$ cat src/rtl/rv32_pkg.sv
// Shared types and constants for the RV32 fetch stage.
package rv32_pkg;

  typedef enum logic [1:0] {
    REQ,
    WAIT,
    DROP
  } fetch_state_e;

  typedef struct packed {
    logic [31:0] pc;
    logic [31:0] code;
  } fb_entry_t;

  localparam logic [31:0] NOP_CODE = 32'h0;
  localparam logic [1:0]  L2U_FREEZE_CYCLES = 2'd3;

  function automatic logic [31:0] word_align(
    input logic [31:0] a
  );
    return {a[31:2], 2'b00};
  endfunction

endpackage

$ cat src/rtl/rv32_fetch_unit_if.sv
// Instruction-memory request/response port of the fetch stage.
interface rv32_fetch_unit_if;

  logic        imem_req;
  logic [31:0] imem_addr;
  logic        imem_gnt;
  logic        imem_rvalid;
  logic [31:0] imem_rdata;

  modport master (
    output imem_req,
    output imem_addr,
    input  imem_gnt,
    input  imem_rvalid,
    input  imem_rdata
  );

  modport slave (
    input  imem_req,
    input  imem_addr,
    output imem_gnt,
    output imem_rvalid,
    output imem_rdata
  );

endinterface

$ cat src/rtl/rv32_fetch_buffer.sv
// 2-entry circular FIFO holding fetched {pc, code} pairs.
module rv32_fetch_buffer
  import rv32_pkg::*;
(
  input  logic       clk,
  input  logic       rst,
  input  logic       push,
  input  logic       pop,
  input  logic       flush,
  input  fb_entry_t  din,
  output logic [1:0] count,
  output fb_entry_t  head
);

  fb_entry_t mem [2];
  logic      rd_ptr;
  logic      wr_ptr;
  logic      do_push;
  logic      do_pop;

  assign do_pop  = pop && (count != 2'd0);
  assign do_push = push && ((count != 2'd2) || do_pop);
  assign head    = mem[rd_ptr];

  always_ff @(posedge clk) begin
    if (rst || flush) begin
      rd_ptr <= 1'b0;
      wr_ptr <= 1'b0;
      count  <= 2'd0;
    end else begin
      if (do_push) wr_ptr <= ~wr_ptr;
      if (do_pop)  rd_ptr <= ~rd_ptr;
      count <= count + {1'b0, do_push} - {1'b0, do_pop};
    end
  end

  always_ff @(posedge clk) begin
    if (do_push && !rst && !flush) mem[wr_ptr] <= din;
  end

endmodule

$ cat src/rtl/rv32_fetch_unit.sv
// RV32 fetch stage: PC owner, single-outstanding imem requests,
// redirect flush, load-to-use freeze and its 3-cycle delayed pulse.
module rv32_fetch_unit
  import rv32_pkg::*;
#(
  parameter logic [31:0] RESET_PC = 32'h0000_0000,
  parameter int          FB_DEPTH = 2
) (
  input  logic               clk,
  input  logic               rst,
  input  logic               stall,
  input  logic               load_to_use_stall,
  input  logic               redirect_valid,
  input  logic [31:0]        redirect_pc,
  rv32_fetch_unit_if.master  imem,
  output logic               fetch_valid,
  output logic [31:0]        code_out,
  output logic [31:0]        pc_out,
  output logic               load_to_use_stall_ff3
);

  fetch_state_e state;
  fetch_state_e state_n;
  logic [31:0]  fetch_pc;
  logic [31:0]  req_pc;
  logic [1:0]   freeze_cnt;
  logic [2:0]   l2u_sr;
  logic [1:0]   fb_count;
  fb_entry_t    fb_head;
  logic         req;
  logic         push;
  logic         pop;
  logic         frozen;
  logic         has_space;
  logic         granted;

  assign frozen    = freeze_cnt != 2'd0;
  assign has_space = int'(fb_count) < FB_DEPTH;
  assign granted   = req && imem.imem_gnt;
  assign pop       = fetch_valid && !stall
                   && !frozen && !redirect_valid;

  always_comb begin
    state_n = state;
    req     = 1'b0;
    push    = 1'b0;
    unique case (state)
      REQ: begin
        req = !rst && !redirect_valid
            && !frozen && has_space;
        if (req && imem.imem_gnt) state_n = WAIT;
      end
      WAIT: begin
        if (imem.imem_rvalid) begin
          push    = !redirect_valid;
          state_n = REQ;
        end else if (redirect_valid) begin
          state_n = DROP;
        end
      end
      DROP: begin
        if (imem.imem_rvalid) state_n = REQ;
      end
      default: state_n = REQ;
    endcase
  end

  always_ff @(posedge clk) begin
    if (rst) begin
      state      <= REQ;
      fetch_pc   <= RESET_PC;
      req_pc     <= RESET_PC;
      freeze_cnt <= 2'd0;
      l2u_sr     <= 3'b000;
    end else begin
      state  <= state_n;
      l2u_sr <= {l2u_sr[1:0], load_to_use_stall};
      if (granted) req_pc <= fetch_pc;
      if (redirect_valid)
        fetch_pc <= word_align(redirect_pc);
      else if (granted)
        fetch_pc <= fetch_pc + 32'd4;
      // a new hazard pulse restarts the full freeze window
      if (load_to_use_stall)
        freeze_cnt <= L2U_FREEZE_CYCLES;
      else if (frozen)
        freeze_cnt <= freeze_cnt - 2'd1;
    end
  end

  rv32_fetch_buffer u_fb (
    .clk   (clk),
    .rst   (rst),
    .push  (push),
    .pop   (pop),
    .flush (redirect_valid),
    .din   ('{pc: req_pc, code: imem.imem_rdata}),
    .count (fb_count),
    .head  (fb_head)
  );

  assign imem.imem_req  = req;
  assign imem.imem_addr = fetch_pc;

  assign fetch_valid = fb_count != 2'd0;
  assign code_out    = fetch_valid ? fb_head.code : NOP_CODE;
  assign pc_out      = fetch_valid ? fb_head.pc : 32'h0;
  assign load_to_use_stall_ff3 = l2u_sr[2];

endmodule

$ cat src/flat_wrapper.sv
// flat-port wrapper written by rule: the top's interface ports become plain ports
module rv32_fetch_unit_flat import rv32_pkg::*;
#(
  parameter logic [31:0] RESET_PC = 32'h0000_0000,
  parameter int          FB_DEPTH = 2
)
  (clk, rst, stall, load_to_use_stall, redirect_valid, redirect_pc, fetch_valid, code_out, pc_out, load_to_use_stall_ff3, imem_imem_req, imem_imem_addr, imem_imem_gnt, imem_imem_rvalid, imem_imem_rdata);
  rv32_fetch_unit_if imem_i ();
  input  logic clk;
  input  logic rst;
  input  logic stall;
  input  logic load_to_use_stall;
  input  logic redirect_valid;
  input  logic [31:0] redirect_pc;
  output logic fetch_valid;
  output logic [31:0] code_out;
  output logic [31:0] pc_out;
  output logic load_to_use_stall_ff3;
  output wire logic [$bits(imem_i.imem_req)-1:0] imem_imem_req;
  output wire logic [$bits(imem_i.imem_addr)-1:0] imem_imem_addr;
  input wire logic [$bits(imem_i.imem_gnt)-1:0] imem_imem_gnt;
  input wire logic [$bits(imem_i.imem_rvalid)-1:0] imem_imem_rvalid;
  input wire logic [$bits(imem_i.imem_rdata)-1:0] imem_imem_rdata;
  assign imem_imem_req = imem_i.imem_req;
  assign imem_imem_addr = imem_i.imem_addr;
  assign imem_i.imem_gnt = imem_imem_gnt;
  assign imem_i.imem_rvalid = imem_imem_rvalid;
  assign imem_i.imem_rdata = imem_imem_rdata;
  rv32_fetch_unit #(.RESET_PC(RESET_PC), .FB_DEPTH(FB_DEPTH)) u_core (.clk(clk), .rst(rst), .stall(stall), .load_to_use_stall(load_to_use_stall), .redirect_valid(redirect_valid), .redirect_pc(redirect_pc), .imem(imem_i), .fetch_valid(fetch_valid), .code_out(code_out), .pc_out(pc_out), .load_to_use_stall_ff3(load_to_use_stall_ff3));
endmodule
$ cat config.mk
export PLATFORM = asap7
export DESIGN_NAME = rv32_fetch_unit_flat
export DESIGN_NICKNAME = d
export VERILOG_FILES = /design/src/rtl/rv32_pkg.sv /design/src/rtl/rv32_fetch_unit_if.sv /design/src/rtl/rv32_fetch_buffer.sv /design/src/rtl/rv32_fetch_unit.sv /design/src/flat_wrapper.sv
export SDC_FILE = /design/constraint.sdc
export NUM_CORES = 1
export LEC_CHECK = 0
export BUFFER_PORTS_ARGS = -buffer_cell BUFx4_ASAP7_75t_R
export CELL_PAD_IN_SITES_DETAIL_PLACEMENT = 1
export CELL_PAD_IN_SITES_GLOBAL_PLACEMENT = 2
export CORE_ASPECT_RATIO = 1.5
export CORE_UTILIZATION = 25
export CORNER = TC
export CTS_BUF_LIST = BUFx8_ASAP7_75t_R
export DETAILED_ROUTE_END_ITERATION = 10
export PLACE_DENSITY_LB_ADDON = 0.1
export SYNTH_ARGS = -nofsm -noshare
export SYNTH_HDL_FRONTEND = slang
export SYNTH_SLANG_ARGS = --single-unit
$ cat constraint.sdc
# times in ps, capacitances in fF
create_clock -name clk -period 280 [get_ports clk]
set_input_delay 28 -clock clk [delete_from_list [all_inputs] [get_ports clk]]
set_output_delay 28 -clock clk [all_outputs]
set_load 0.5 [all_outputs]
Word-level counts from Yosys, hierarchy flattened:

Memories as Yosys holds them, arrays and structs flattened. A register that Yosys moved wholly into a read port is not among the register bits.
Cells that the tools add are included.
Widths: inputs -> output; s select.

* add/sub/neg operators: 4
* magnitude comparators: 1
* equal/unequal tests: 6
* mux-type cells: 18
* bitwise logic cells: 2
* reductions and logical operators: 25

Operators by type and width (count)
* $mux 32: 4
* $add 32x3->32 const B: 1
* $logic_and 1x1->1: 12
* $mux 2: 6
* $reduce_bool 2->1: 4
* $mux 1: 7
* $pmux 2 s3: 1
* $logic_not 1->1: 4
* $ne 2x2->1 const B: 2
* $ne 3x3->1 const B: 1
* $reduce_and 3->1: 1
* $add 2x1->2: 1
* $eq 2x1->1 const B: 1
* $eq 2x2->1 const B: 1
* $logic_not 2->1: 1
* $logic_or 1x1->1: 2
* $lt 2x2->1 const B: 1
* $ne 2x1->1 const B: 1
* $not 1->1: 2
* $reduce_or 2->1: 1
* $sub 2x1->2: 1
* $sub 2x1->2 const B: 1

* flip-flop bits (word level): 75
* bits in writable memories: 128
* input port bits: 71
* output and inout port bits: 99
* memories: 1

Memory list
* u_core.u_fb.mem: words 2, width 64, read ports 1, clocked after Yosys merged registers in 1, write ports 1, line rv32_fetch_buffer.sv:15 `fb_entry_t mem [2];`

Longest topological paths before layout:

Gate-level depths: netlist (run 1).

* depth after elaboration: 11
* depth in mapped cells: 9
* mapped depth without buffers: 5

By module:

From an unflattened synthesis (run 1), not the netlist that was laid out.

* cells, all modules: 1247
* area total of the unflattened synthesis: 147.987 µm²

Modules (own cells, without submodules)
* rv32_fetch_buffer: times used 1, cells an instance 726, area each 88.486 µm², seq. area each 38.783 µm²
* rv32_fetch_unit: times used 1, cells an instance 521, area each 59.501 µm², seq. area each 19.537 µm²

Worst setup path before layout (run 1):

OpenSTA, ideal clock, no wires.

* path kind: register to register
* start point: register u_core.state[1]
* end point: memory u_core.u_fb.mem[0][18] (netlist bit)
* setup time: 17.5 ps
* data arrival time: 272.2 ps
* data required time: 262.5 ps
* setup slack: -9.7 ps
* cell stages (with the launch flop): 9
* period minus slack after synthesis: 289.7 ps
* cells stage by stage: DFFHQNx1 -> INVx1 -> OR3x1 -> OR5x1 -> BUFx3 -> BUFx6f -> BUFx6f -> NAND2x1 -> OA21x2

* longest elaborated chain between the ends: 7

Ends and longest elaborated chain
* start, declared: line rv32_fetch_unit.sv:22 `fetch_state_e state;`
* start signal, assigned: line rv32_fetch_unit.sv:76 `state <= state_n;`
* $eq 2x1->1: line rv32_fetch_unit.sv:47 `unique case (state)`
* $mux 1: line rv32_fetch_unit.sv:47
* $logic_and 1x1->1: line rv32_fetch_buffer.sv:22 `assign do_push = push && ((count != 2'd2) || do_pop);`
* $logic_and 1x1->1 (2 in a row): line rv32_fetch_buffer.sv:38 `if (do_push && !rst && !flush) mem[wr_ptr] <= din;`
* $mux 1: line rv32_fetch_buffer.sv:38
* $mux 1 (not written as such): line rv32_fetch_buffer.sv:38
* end, declared: line rv32_fetch_buffer.sv:15

No other way between the ends.

Worst setup path in the final report (run 1):

* start point: register u_core.u_fb.count[1]
* end point: memory u_core.u_fb.mem[0][5] (netlist bit)

* longest elaborated chain between the ends: 11
* elaborated cells between the ends (all ways): 12
* those cells by class: 1 x eq/ne; 2 x mux; 9 x reduce/logical

Ends and longest elaborated chain
* start, declared: line rv32_fetch_buffer.sv:11 `output logic [1:0] count,`
* start signal, assigned: line rv32_fetch_buffer.sv:33 `count <= count + {1'b0, do_push} - {1'b0, do_pop};`
* $reduce_bool 2->1: line rv32_fetch_buffer.sv:21, rv32_fetch_unit.sv:105
* $logic_and 1x1->1: line rv32_fetch_unit.sv:40 `assign pop = fetch_valid && !stall`
* $logic_and 1x1->1 (2 in a row): line rv32_fetch_unit.sv:41 `&& !frozen && !redirect_valid;`
* $logic_and 1x1->1: line rv32_fetch_buffer.sv:21 `assign do_pop = pop && (count != 2'd0);`
* $logic_or 1x1->1 (*): line rv32_fetch_buffer.sv:22
* $logic_and 1x1->1 (*): line rv32_fetch_buffer.sv:22
* $logic_and 1x1->1 (*) (2 in a row): line rv32_fetch_buffer.sv:38
* $mux 1 (*): line rv32_fetch_buffer.sv:38
* $mux 1 (not written as such) (*): line rv32_fetch_buffer.sv:38

Mark *: on every way between the ends. The rest lies on a longest branch, timed or not.

==> results of run 1 <==
[through the flow]
stage,utilization [%],power [mW]
after floorplan,-,1.16
after global placement,30.2,1.24
after detailed placement,30.2,1.24
after CTS,34.1,1.83
after global routing,35.3,1.88
final,35.3,1.83
[cells by family after synthesis]
logic type,Yosys count
AOI/OAI and AO/OA,311
xor gates and xnor gates,3
buffers and inverters,195
DFF,196
other,1
and+or+nand+nor,331
[sequential cells by signal, summed over array words and instances (netlist names), named ones only]
register / cells
u_core.freeze_cnt: 2
u_core.imem.imem_addr: 30
u_core.l2u_sr: 3
u_core.req_pc: 30
u_core.state: 2
u_core.u_fb.count: 2
u_core.u_fb.mem: 124
u_core.u_fb.rd_ptr: 1
u_core.u_fb.wr_ptr: 1
[cell type report]
class | count | area (um^2)
Clock buffer | 18 | 3.15
Clock inverter | 14 | 1.68
Fill cell | 2952 | 342
Inverter | 110 | 4.83
Multi-Input combinational cell | 645 | 71.4
Sequential cell | 196 | 57.2
Tap cell | 208 | 6.07
Tie cell | 4 | 0.175
Timing Repair Buffer | 352 | 42.2
[power by group through the flow]
stage | clock network [mW] | logic (mW) | registers, mW
2_1_floorplan | 0 | 0.176 | 0.988
3_3_place_gp | 0 | 0.253 | 0.990
3_5_place_dp | 0 | 0.255 | 0.990
4_1_cts | 0.587 | 0.282 | 0.962
5_1_grt | 0.608 | 0.309 | 0.967
6_report | 0.569 | 0.293 | 0.963
[worst min-delay path: cells and delay by family]
family	cells	cell delay, ps
buf+inv	2	40
compound gates	1	21
[metal layers]
| layer | part of all wire (%) | global-route usage, % |
|---|---|---|
| M2 | 42 | 16.4 |
| M7 | 0 | 0 |
| M4 | 5.7 | 2.16 |
| M6 | 0 | 0 |
| M5 | 1.7 | 1.55 |
| M3 | 50 | 15.2 |
[cell usage in the layout, fill, tap and decap left out, types with 16 or more instances in the layout]
cell type / n
OR4x1: 16
OA211x2: 92
AND2x2: 48
OR3x1: 19
NAND2x2: 50
BUFx2: 51
INVx1: 110
NOR2x1: 17
DFFHQNx1: 195
AO32x1: 16
BUFx12f: 28
BUFx8: 18
AND2x4: 52
AOI21x1: 71
AO21x1: 54
BUFx4: 120
OA21x2: 60
BUFx6f: 82
BUFx3: 62
NAND2x1: 92
[what timing repair did]
item,CTS,global route
endpoints found under the hold margin,77,0
resized for setup,195,121
cloned,21,7
pin swaps,11,40
hold buffers,49,0
setup endpoints to repair,170,228
setup buffers,16,10
[path summary, 6_finish.rpt]
| check | startpoint | endpoint | slack (ps) | cells after the start |
|---|---|---|---|---|
| max | u_core.u_fb.count[1] | u_core.u_fb.mem[0][5] | -28 | 8 |
| min | imem_imem_rdata[23] | u_core.u_fb.mem[1][23] | 5 | 3 |
| max reg2reg | u_core.u_fb.count[1] | u_core.u_fb.mem[0][5] | -28 | 8 |
| min reg2reg | u_core.l2u_sr[0] | u_core.l2u_sr[1] | 49 | 1 |
==> results by group, run 1 <==
Run status
  – Run status: finished with violations
  – Failing checks: setup timing

Drt
  – Routed length per placed instance: 2.53 um
  – Via count of the routed design: 10,100
  – DRC marker count from the first detailed-route iteration: 176
  – Routed wire length: 3920 um
  – Remaining design rule violation count: 0
  – Sum of M4 wire segment lengths after detailed routing: 223 um
  – Sum of routed wire segments on M2: 1660 um
  – DR WL M3: 1960 um
  – Total iterations of the first detailed-routing run: 2
  – Routed Antenna Nets: 0
  – Via-to-Cell Ratio: 6.51

Synth
  – Leading post-synthesis cells by instance count: DFFHQNx1 (196), NAND2x1 (142), INVx1 (109)
  – Average cell area after synthesis: 0.129 um^2
  – Ys Warns: 1
  – Post-synthesis register bit count: 196
  – Share of the synthesized area in the top cell type: 42.7%
  – Gate count after technology mapping: 1,037
  – Synthesized-area fraction occupied by ao, oa, aoi and oai cells: 25.6%
  – Library cell with the highest instance count after synthesis: DFFHQNx1
  – Ranking of synthesized cells by area: DFFHQNx1 (43%), NAND2x1 (9.3%), OA211x2 (8.0%)
  – Dominant combinational cell family by area after synthesis: compound AO/OA/AOI/OAI gates
  – Most area-hungry cell type in the Yosys netlist: DFFHQNx1
  – Post-synthesis adder-cell area fraction: 0%
  – Dominant register cell in the synthesized netlist: DFFHQNx1
  – Share of the yosys chip area belonging to registers: 42.7%
  – Async set-or-reset flop fraction in the synthesized netlist: 0%
  – Xor/xnor cell area share of the yosys netlist: 0.360%
  – Distinct cells, synth: 35
  – Synthesized-area fraction occupied by and/or/nand/nor cells: 22.4%
  – Post-synthesis instance area: 134 um^2

STA
  – Slew margin rel.: 77.7%
  – Worst-margin pin slew: 71.3 ps
  – # setup viols final: 228
  – Final max-slew violation count: 0
  – Highest attainable clock frequency: 3240 MHz
  – Hold slack final: 5.30 ps
  – Tcrit/Tclk final: 110%
  – Time the worst path needs with I/O delays and setup: 308 ps
  – Setup Total Neg Slack: -3331 ps
  – Clock Skew: 6.61 ps
  – Final Worst Setup Slack: -28.4 ps
  – Final-report hold violation count: 0
  – Setup repair after global routing missed its margin: true

Pwr
  – Combinational cell fraction of total power: 16.1%
  – LEAKAGE: 227 nW
  – Internal Power: 1.34 mW
  – Pwr dens: 9780 mW/mm^2
  – Power share of the clock group: 31.2%
  – Switching component of the power: 0.484 mW
  – Worst vdd ir: 0.00422 V
  – Switching part of the total power: 26.5%
  – Relative contribution of sequential cells to total power: 52.8%

Clock tree
  – Root buffer selected by CTS: BUFx8
  – TritonCTS buffer count: 17
  – TritonCTS clock tree: built
  – Clock insertion delay at the later pin of the skew report: 68 ps
  – Clock-pin slew of the registers on the worst-case setup and hold paths: 22 ps
  – Maximum level of the CTS H-tree: 4
  – Clock Sinks: 196
  – Maximum root-to-sink buffer count: 2

Worst hold path
  – Hold/Removal Path Class: in -> reg

Layout
  – Ratio of cells with drive above 1 in the final layout: 53.3%
  – Syn-to-layout area delta: 39.5%
  – Antenna diode count: 0
  – Final design instance area without fill: 187 um^2
  – Non-filler instance count after layout: 1,547
  – Number of nets at the end of the flow: 1,397

Placed design
  – Post-detail-place hpwl: 2470 um
  – Cell area after placement: 160 um^2
  – Dpl cells: 1,417
  – IO buf count: 163
  – RD Place Congestion: 0.518
  – Post-place setup slack: -7.16 ps

Floorplan
  – Total number of placement rows: 104
  – Die ar.: 634 um^2
  – Die width: 20.9 um
  – Starting density of the core: 25.3%
  – Top-level I/O count: 170
  – Core area: 529 um^2
  – Die boundary height: 30.3 um

Critical path
  – Critical path's largest stage delay: 71 ps
  – Worst-path maximum fanout: 8
  – Cell family with the largest share of critical-path delay: buffers and inverters
  – Startpoint kind of the worst setup timing path: flop
  – Endpoint class of the critical path: flop
  – Worst endpoint required time: 334 ps
  – Cell with the largest stage delay on the worst path: OR5x2
  – Worst-path cell chain: BUFx3, INVx2, OA211x2, OR5x2, BUFx6f, BUFx12f, NAND2x2, OA21x2
  – Number of buffer and inverter stages on the critical path: 4
  – Arrival time at the worst endpoint: 363 ps
  – Type of the worst setup path: reg -> reg

GRT
  – Maximum number of pins on one net before global-route repair: 37
  – Global-route wire length before repair: 5670 um
  – Tot GR Track Use: 7.30%
  – Number of global-route vias before repair: 9,777
  – Global route total overflow: 0

Flow run
  – Number of max-cap violations: 0
Note: power is estimated with default switching activity, not from simulation.
==> run 2, diff against run 1 <==
--- a/config.mk
+++ b/config.mk
@@ -13,7 +13,7 @@
 export CORNER = TC
 export CTS_BUF_LIST = BUFx8_ASAP7_75t_R
 export DETAILED_ROUTE_END_ITERATION = 10
-export PLACE_DENSITY_LB_ADDON = 0.1
+export PLACE_DENSITY = 0.67
 export SYNTH_ARGS = -nofsm -noshare
 export SYNTH_HDL_FRONTEND = slang
 export SYNTH_SLANG_ARGS = --single-unit
==> run 2 against run 1 <==
The flow still finishes with violations (setup timing). Register-to-register slack improved by 4 ps. Sequential power about the same. Final area increased by 2.0%. Routed wire length decreased by 8.0%. Critical endpoint is now code_out[10]. Highest routed layer unchanged.
==> results by group, run 2 (synthesized netlist as in run 1, its figures left out) <==
Run status
  – Run status: finished with violations (unchanged)
  – Failing checks: setup timing (unchanged)

Drt
  – Routed wire length: 3600 um (was 3920 um)
  – Via count of the routed design: 10,100 (about the same)
  – Total iterations of the first detailed-routing run: 3 (was 2)
  – Via-to-Cell Ratio: 6.45 (was 6.51)
  – DRC marker count from the first detailed-route iteration: 138 (was 176)
  – Sum of routed wire segments on M2: 1470 um (was 1660 um)
  – Sum of M4 wire segment lengths after detailed routing: 211 um (was 223 um)
  – Routed Antenna Nets: 0 (unchanged)
  – Routed length per placed instance: 2.31 um (was 2.53 um)
  – Remaining design rule violation count: 0 (unchanged)
  – DR WL M3: 1840 um (was 1960 um)

STA
  – Final max-slew violation count: 0 (unchanged)
  – Setup repair after global routing missed its margin: true (unchanged)
  – Clock Skew: 6.63 ps (was 6.61 ps)
  – Final Worst Setup Slack: -33.2 ps (was -28.4 ps)
  – Slew margin rel.: 61.4% (was 77.7%)
  – Highest attainable clock frequency: 3190 MHz (was 3240 MHz)
  – Hold slack final: 5.37 ps (was 5.30 ps)
  – Time the worst path needs with I/O delays and setup: 313 ps (was 308 ps)
  – Final-report hold violation count: 0 (unchanged)
  – Worst-margin pin slew: 124 ps (was 71.3 ps)
  – Tcrit/Tclk final: 112% (was 110%)
  – # setup viols final: 221 (was 228)

Critical path
  – Startpoint kind of the worst setup timing path: flop (unchanged)
  – Arrival time at the worst endpoint: 285 ps (was 363 ps)
  – Worst endpoint required time: 252 ps (was 334 ps)
  – Endpoint class of the critical path: output pin (was flop)
  – Worst-path maximum fanout: 8 (unchanged)
  – Type of the worst setup path: reg -> out (was reg -> reg)

Layout
  – Most common cell after layout, fill and taps aside: DFFHQNx1 (unchanged)
  – Antenna diode count: 0 (unchanged)
  – Count of fill cells added during filler insertion: 2,909 (was 2,952)
  – Non-filler instance count after layout: 1,558 (was 1,547)
  – Area of all sequential standard cells: 57.2 um^2 (unchanged)
  – Utilization after layout: 36.0% (was 35.3%)
  – Number of nets at the end of the flow: 1,408 (was 1,397)
  – Most frequent cells in the layout: DFFHQNx1 (195), INVx1 (109), BUFx4 (103) (was DFFHQNx1 (195), BUFx4 (120), INVx1 (110))
  – Syn-to-layout area delta: 42.3% (was 39.5%)
  – Max reg flops: 124 (unchanged)
  – Ratio of cells with drive above 1 in the final layout: 53.9% (was 53.3%)
  – Final design instance area without fill: 190 um^2 (was 187 um^2)
  – Top reg by flops: u_core.u_fb.mem (unchanged)
  – Total area of multi-input combinational cells: 71.6 um^2 (was 71.4 um^2)

Floorplan
  – Total number of placement rows: 104 (unchanged)
  – Core area: 529 um^2 (unchanged)
  – Top-level I/O count: 170 (unchanged)
  – Die width: 20.9 um (unchanged)
  – Die boundary height: 30.3 um (unchanged)
  – Starting density of the core: 25.3% (unchanged)
  – Die ar.: 634 um^2 (unchanged)

Clock tree
  – Clock-pin slew of the registers on the worst-case setup and hold paths: 23 ps (was 22 ps)
  – Clock Sinks: 196 (unchanged)
  – Clock insertion delay at the later pin of the skew report: 69 ps (was 68 ps)
  – Root buffer selected by CTS: BUFx8 (unchanged)
  – Maximum level of the CTS H-tree: 4 (unchanged)
  – Maximum root-to-sink buffer count: 2 (unchanged)
  – TritonCTS buffer count: 17 (unchanged)
  – TritonCTS clock tree: built (unchanged)

Pwr
  – LEAKAGE: 233 nW (was 227 nW)
  – Pwr dens: 9840 mW/mm^2 (was 9780 mW/mm^2)
  – Worst vdd ir: 0.00473 V (was 0.00422 V)

Placed design
  – IO buf count: 163 (unchanged)
  – Cell area after placement: 159 um^2 (was 160 um^2)
  – RD Place Congestion: 0.523 (was 0.518)
  – Post-place setup slack: -0.647 ps (was -7.16 ps)
  – Dpl cells: 1,410 (was 1,417)
  – Post-detail-place hpwl: 2350 um (was 2470 um)

GRT
  – Tot GR Track Use: 6.47% (was 7.30%)
  – Maximum number of pins on one net before global-route repair: 55 (was 37)
  – Global-route wire length before repair: 5190 um (was 5670 um)
  – Global route total overflow: 0 (unchanged)
  – Number of global-route vias before repair: 9,708 (was 9,777)

Worst hold path
  – Hold/Removal Path Class: in -> reg (unchanged)

Flow run
  – Number of max-cap violations: 0 (unchanged)
==> run 2: changes by cell type in the layout (fill, tap and decap cells not counted), sizes merged <==
cell / before / now
BUF: 370 / 380
CKINVDC: 2 / 8
INV: 122 / 117
==> run 2: area by class of cell <==
| cell class | count | share of cell area, % |
|---|---|---|
| flip-flops and latches | 196 | 30.0 |
| clock inverters | 15 | 1.82 |
| tie cells | 4 | 0.0919 |
| well taps | 208 | 3.18 |
| multi-input cells | 645 | 37.6 |
| clock buffers | 17 | 1.56 |
| repair buffers | 363 | 23.2 |
| inverters | 110 | 2.53 |
==> run 2: what timing repair did <==
| action | CTS | global route |
|---|---|---|
| hold endpoints to repair | 74 | 7 |
| gates resized for setup | 172 | 180 |
| hold buffers | 57 | 7 |
| gates cloned | 6 | 16 |
| setup buffers | 11 | 21 |
| endpoints found under the setup margin | 80 | 198 |
| pin swaps | 20 | 45 |
==> run 2: final timing paths <==
kind,from,to,slack (ps),depth (start not counted)
setup / recovery,u_core.u_fb.count[1],code_out[10],-33,7
hold / removal,redirect_pc[18],u_core.imem.imem_addr[18],5,3
setup reg to reg,u_core.u_fb.count[1],u_core.u_fb.mem[1][31],-25,9
hold reg to reg,u_core.l2u_sr[0],u_core.l2u_sr[1],50,1
==> run 2: metrics by stage <==
| stage | power (mW) | TNS (ps) |
|---|---|---|
| after floorplan | 1.16 | -106 |
| after global routing | 1.93 | -6148 |
| after CTS | 1.86 | -2475 |
| final | 1.87 | -3868 |
| after global placement | 1.24 | -1.98 |
| after detailed placement | 1.24 | -1.18 |
==> run 2: worst max-delay path, cell delays in order (launching register included) <==
cell and delay [ps]:
DFFHQNx1 58, BUFx3 23, BUFx6f 17, NAND2x2 16
BUFx6f 26, BUFx12f 19, OA211x2 39, BUFx6f 18
==> run 2: report_power, final <==
group	switching [mW]	internal [mW]	total, mW
combinational	0.106	0.194	0.300
clock	0.361	0.249	0.609
sequential	0.0546	0.910	0.965
==> run 2: routing by layer <==
| layer | vias up | share of wire [%] | track usage (%) |
|---|---|---|---|
| M7 | - | 0 | 0 |
| M1 | 4074 | - | - |
| M2 | 5566 | 41 | 14.5 |
| M6 | 0 | 0 | 0 |
| M5 | 0 | 2.0 | 1.58 |
| M4 | 68 | 5.9 | 1.85 |
| M3 | 344 | 51 | 13.5 |
==> run 3, diff against run 2 <==
--- a/config.mk
+++ b/config.mk
@@ -13,7 +13,7 @@
 export CORNER = TC
 export CTS_BUF_LIST = BUFx8_ASAP7_75t_R
 export DETAILED_ROUTE_END_ITERATION = 10
-export PLACE_DENSITY = 0.67
+export PLACE_DENSITY = 0.65
 export SYNTH_ARGS = -nofsm -noshare
 export SYNTH_HDL_FRONTEND = slang
 export SYNTH_SLANG_ARGS = --single-unit
==> constraint.sdc (replaced) <==
# times in ps, capacitances in fF
create_clock -name clk -period 338 [get_ports clk]
set_input_delay 33.8 -clock clk [delete_from_list [all_inputs] [get_ports clk]]
set_output_delay 33.8 -clock clk [all_outputs]
set_load 0.5 [all_outputs]
==> run 3 against run 2 <==
The run now ends clean. Via count down 5.9%. Global-route usage shrank 0.25 points. Clock power fell by 22%. Sequential power fell by 18%. First-iteration DRC count rose by 36%. Combinational power decreased by 32%. Worst setup slack better by 46 ps. Worst hold slack gained 2.7 ps. Routed wire length shrank 9.6%. Final area shrank 15%. Non-clock buffer count shrank 124. Total power decreased by 21%.
==> results by group, run 3 (synthesized netlist as in run 1, its figures left out) <==
Critical path
  – Arrival time at the worst endpoint: 291 ps (was 285 ps)
  – Cell with the largest stage delay on the worst path: DFFHQNx3 (was DFFHQNx1)
  – Worst-path cell chain: BUFx24, OA211x2, BUFx4 (was BUFx3, BUFx6f, NAND2x2, BUFx6f, BUFx12f, OA211x2, BUFx6f)
  – Worst-path maximum fanout: 62 (was 8)
  – Cell family with the largest share of critical-path delay: flip-flops (was buffers and inverters)
  – Worst endpoint required time: 304 ps (was 252 ps)
  – Critical path's largest stage delay: 82 ps (was 58 ps)
  – Number of buffer and inverter stages on the critical path: 2 (was 5)
  – Startpoint kind of the worst setup timing path: flop (unchanged)
  – Endpoint class of the critical path: output pin (unchanged)
  – Type of the worst setup path: reg -> out (unchanged)

GRT
  – Tot GR Track Use: 6.22% (was 6.47%)
  – Global route total overflow: 0 (unchanged)
  – Maximum number of pins on one net before global-route repair: 125 (was 55)
  – Global-route wire length before repair: 4980 um (was 5190 um)
  – Number of global-route vias before repair: 9,269 (was 9,708)

Clock tree
  – Clock insertion delay at the later pin of the skew report: 67 ps (was 69 ps)
  – TritonCTS clock tree: built (unchanged)
  – Maximum root-to-sink buffer count: 2 (unchanged)
  – Root buffer selected by CTS: BUFx8 (unchanged)
  – TritonCTS buffer count: 17 (unchanged)
  – Maximum level of the CTS H-tree: 4 (unchanged)
  – Clock-pin slew of the registers on the worst-case setup and hold paths: 21 ps (was 23 ps)
  – Clock Sinks: 196 (unchanged)

Drt
  – Via count of the routed design: 9,461 (was 10,100)
  – Routed wire length: 3250 um (was 3600 um)
  – Remaining design rule violation count: 0 (unchanged)
  – Routed length per placed instance: 2.27 um (was 2.31 um)
  – Via-to-Cell Ratio: 6.60 (was 6.45)
  – DRC marker count from the first detailed-route iteration: 187 (was 138)
  – Routed Antenna Nets: 0 (unchanged)
  – Total iterations of the first detailed-routing run: 4 (was 3)

STA
  – Final max-slew violation count: 0 (unchanged)
  – Highest attainable clock frequency: 3080 MHz
  – Slew margin rel.: 62.1% (was 61.4%)
  – Final-report hold violation count: 0 (unchanged)
  – Tcrit/Tclk final: 96.1%
  – Final Worst Setup Slack: 13.2 ps (was -33.2 ps)
  – Time the worst path needs with I/O delays and setup: 325 ps
  – Setup repair after global routing missed its margin: true (unchanged)
  – Clock Skew: 5.00 ps (was 6.63 ps)
  – # setup viols final: 0 (was 221)
  – Worst-margin pin slew: 121 ps (was 124 ps)

Layout
  – Area of all sequential standard cells: 57.2 um^2 (unchanged)
  – Most frequent cells in the layout: DFFHQNx1 (195), BUFx4 (163), NAND2x1 (137) (was DFFHQNx1 (195), INVx1 (109), BUFx4 (103))
  – Top reg by flops: u_core.u_fb.mem (unchanged)
  – Antenna diode count: 0 (unchanged)
  – Ratio of cells with drive above 1 in the final layout: 44.7% (was 53.9%)
  – Non-filler instance count after layout: 1,434 (was 1,558)
  – Most common cell after layout, fill and taps aside: DFFHQNx1 (unchanged)
  – Total area of multi-input combinational cells: 65.1 um^2 (was 71.6 um^2)
  – Syn-to-layout area delta: 21.4% (was 42.3%)
  – Max reg flops: 124 (unchanged)
  – Count of fill cells added during filler insertion: 2,888 (was 2,909)
  – Number of nets at the end of the flow: 1,284 (was 1,408)
  – Final design instance area without fill: 162 um^2 (was 190 um^2)
  – Utilization after layout: 30.7% (was 36.0%)

Run status
  – Run status: complete, no violations (was finished with violations)

Placed design
  – Post-place setup slack: 30.9 ps (was -0.647 ps)
  – RD Place Congestion: 0.513 (was 0.523)
  – Post-detail-place hpwl: 2180 um (was 2350 um)
  – Cell area after placement: 154 um^2 (was 159 um^2)
  – Dpl cells: 1,361 (was 1,410)
  – IO buf count: 163 (unchanged)

Pwr
  – Worst vdd ir: 0.00315 V (was 0.00473 V)
  – Design Power: 1.47 mW (was 1.87 mW)
  – Pwr dens: 9060 mW/mm^2 (was 9840 mW/mm^2)
  – LEAKAGE: 168 nW (was 233 nW)

Worst hold path
  – Hold/Removal Path Class: in -> reg (unchanged)

Floorplan
  – Top-level I/O count: 170 (unchanged)
  – Die ar.: 634 um^2 (unchanged)
  – Total number of placement rows: 104 (unchanged)
  – Die width: 20.9 um (unchanged)
  – Core area: 529 um^2 (unchanged)
  – Die boundary height: 30.3 um (unchanged)
  – Starting density of the core: 25.3% (unchanged)

Flow run
  – Number of max-cap violations: 0 (unchanged)
==> run 3: area by class of cell <==
type                       count  area share, %
tap                          208           3.73
multi-input combinational    645           40.1
timing repair buffer         239           14.9
tie                            4          0.108
inverter                     110           2.97
sequential                   196           35.2
clock buffer                  17           1.83
clock inverter                15           1.19
==> run 3: metrics by stage <==
step	hold slack [ps]	setup TNS [ps]
finish	8.10	0
global route	0.314	-3.25
CTS	2.12	0
detailed placement	49.8	0
global placement	49.8	0
floorplan	40.1	0
==> run 3: worst min-delay path, stage by stage <==
cell    delay [ps]
BUFx4           21
AND2x2          18
AO32x1          18
==> run 3: power breakdown <==
group	internal (mW)	switching (mW)
Combinational	0.126	0.0769
Clock	0.197	0.277
Sequential	0.755	0.0396
==> run 3: final timing paths <==
path / to / cells after the start / slack [ps] / start
setup reg to reg: u_core.u_fb.mem[0][0] / 6 / 22 / u_core.freeze_cnt[1]
setup / recovery: pc_out[28] / 3 / 13 / flop
hold reg to reg: u_core.l2u_sr[1] / 1 / 50 / u_core.l2u_sr[0]
hold / removal: u_core.imem.imem_addr[13] / 3 / 8 / redirect_pc[13]
==> run 3: metal layers <==
layer / routed length, um / global-route usage (%)
M7: 0 / 0
M6: 0 / 0
M5: 86 / 1.99
M4: 231 / 2.09
M3: 1560 / 12.4
M2: 1380 / 13.9
==> run 3: repair_timing <==
action                     CTS  global route
setup buffers                1             0
pin swaps                    1            15
resized for setup            2             7
hold endpoints to repair    71             0
gates cloned                 0             2
setup endpoints to repair   62            55
hold buffers                38             0
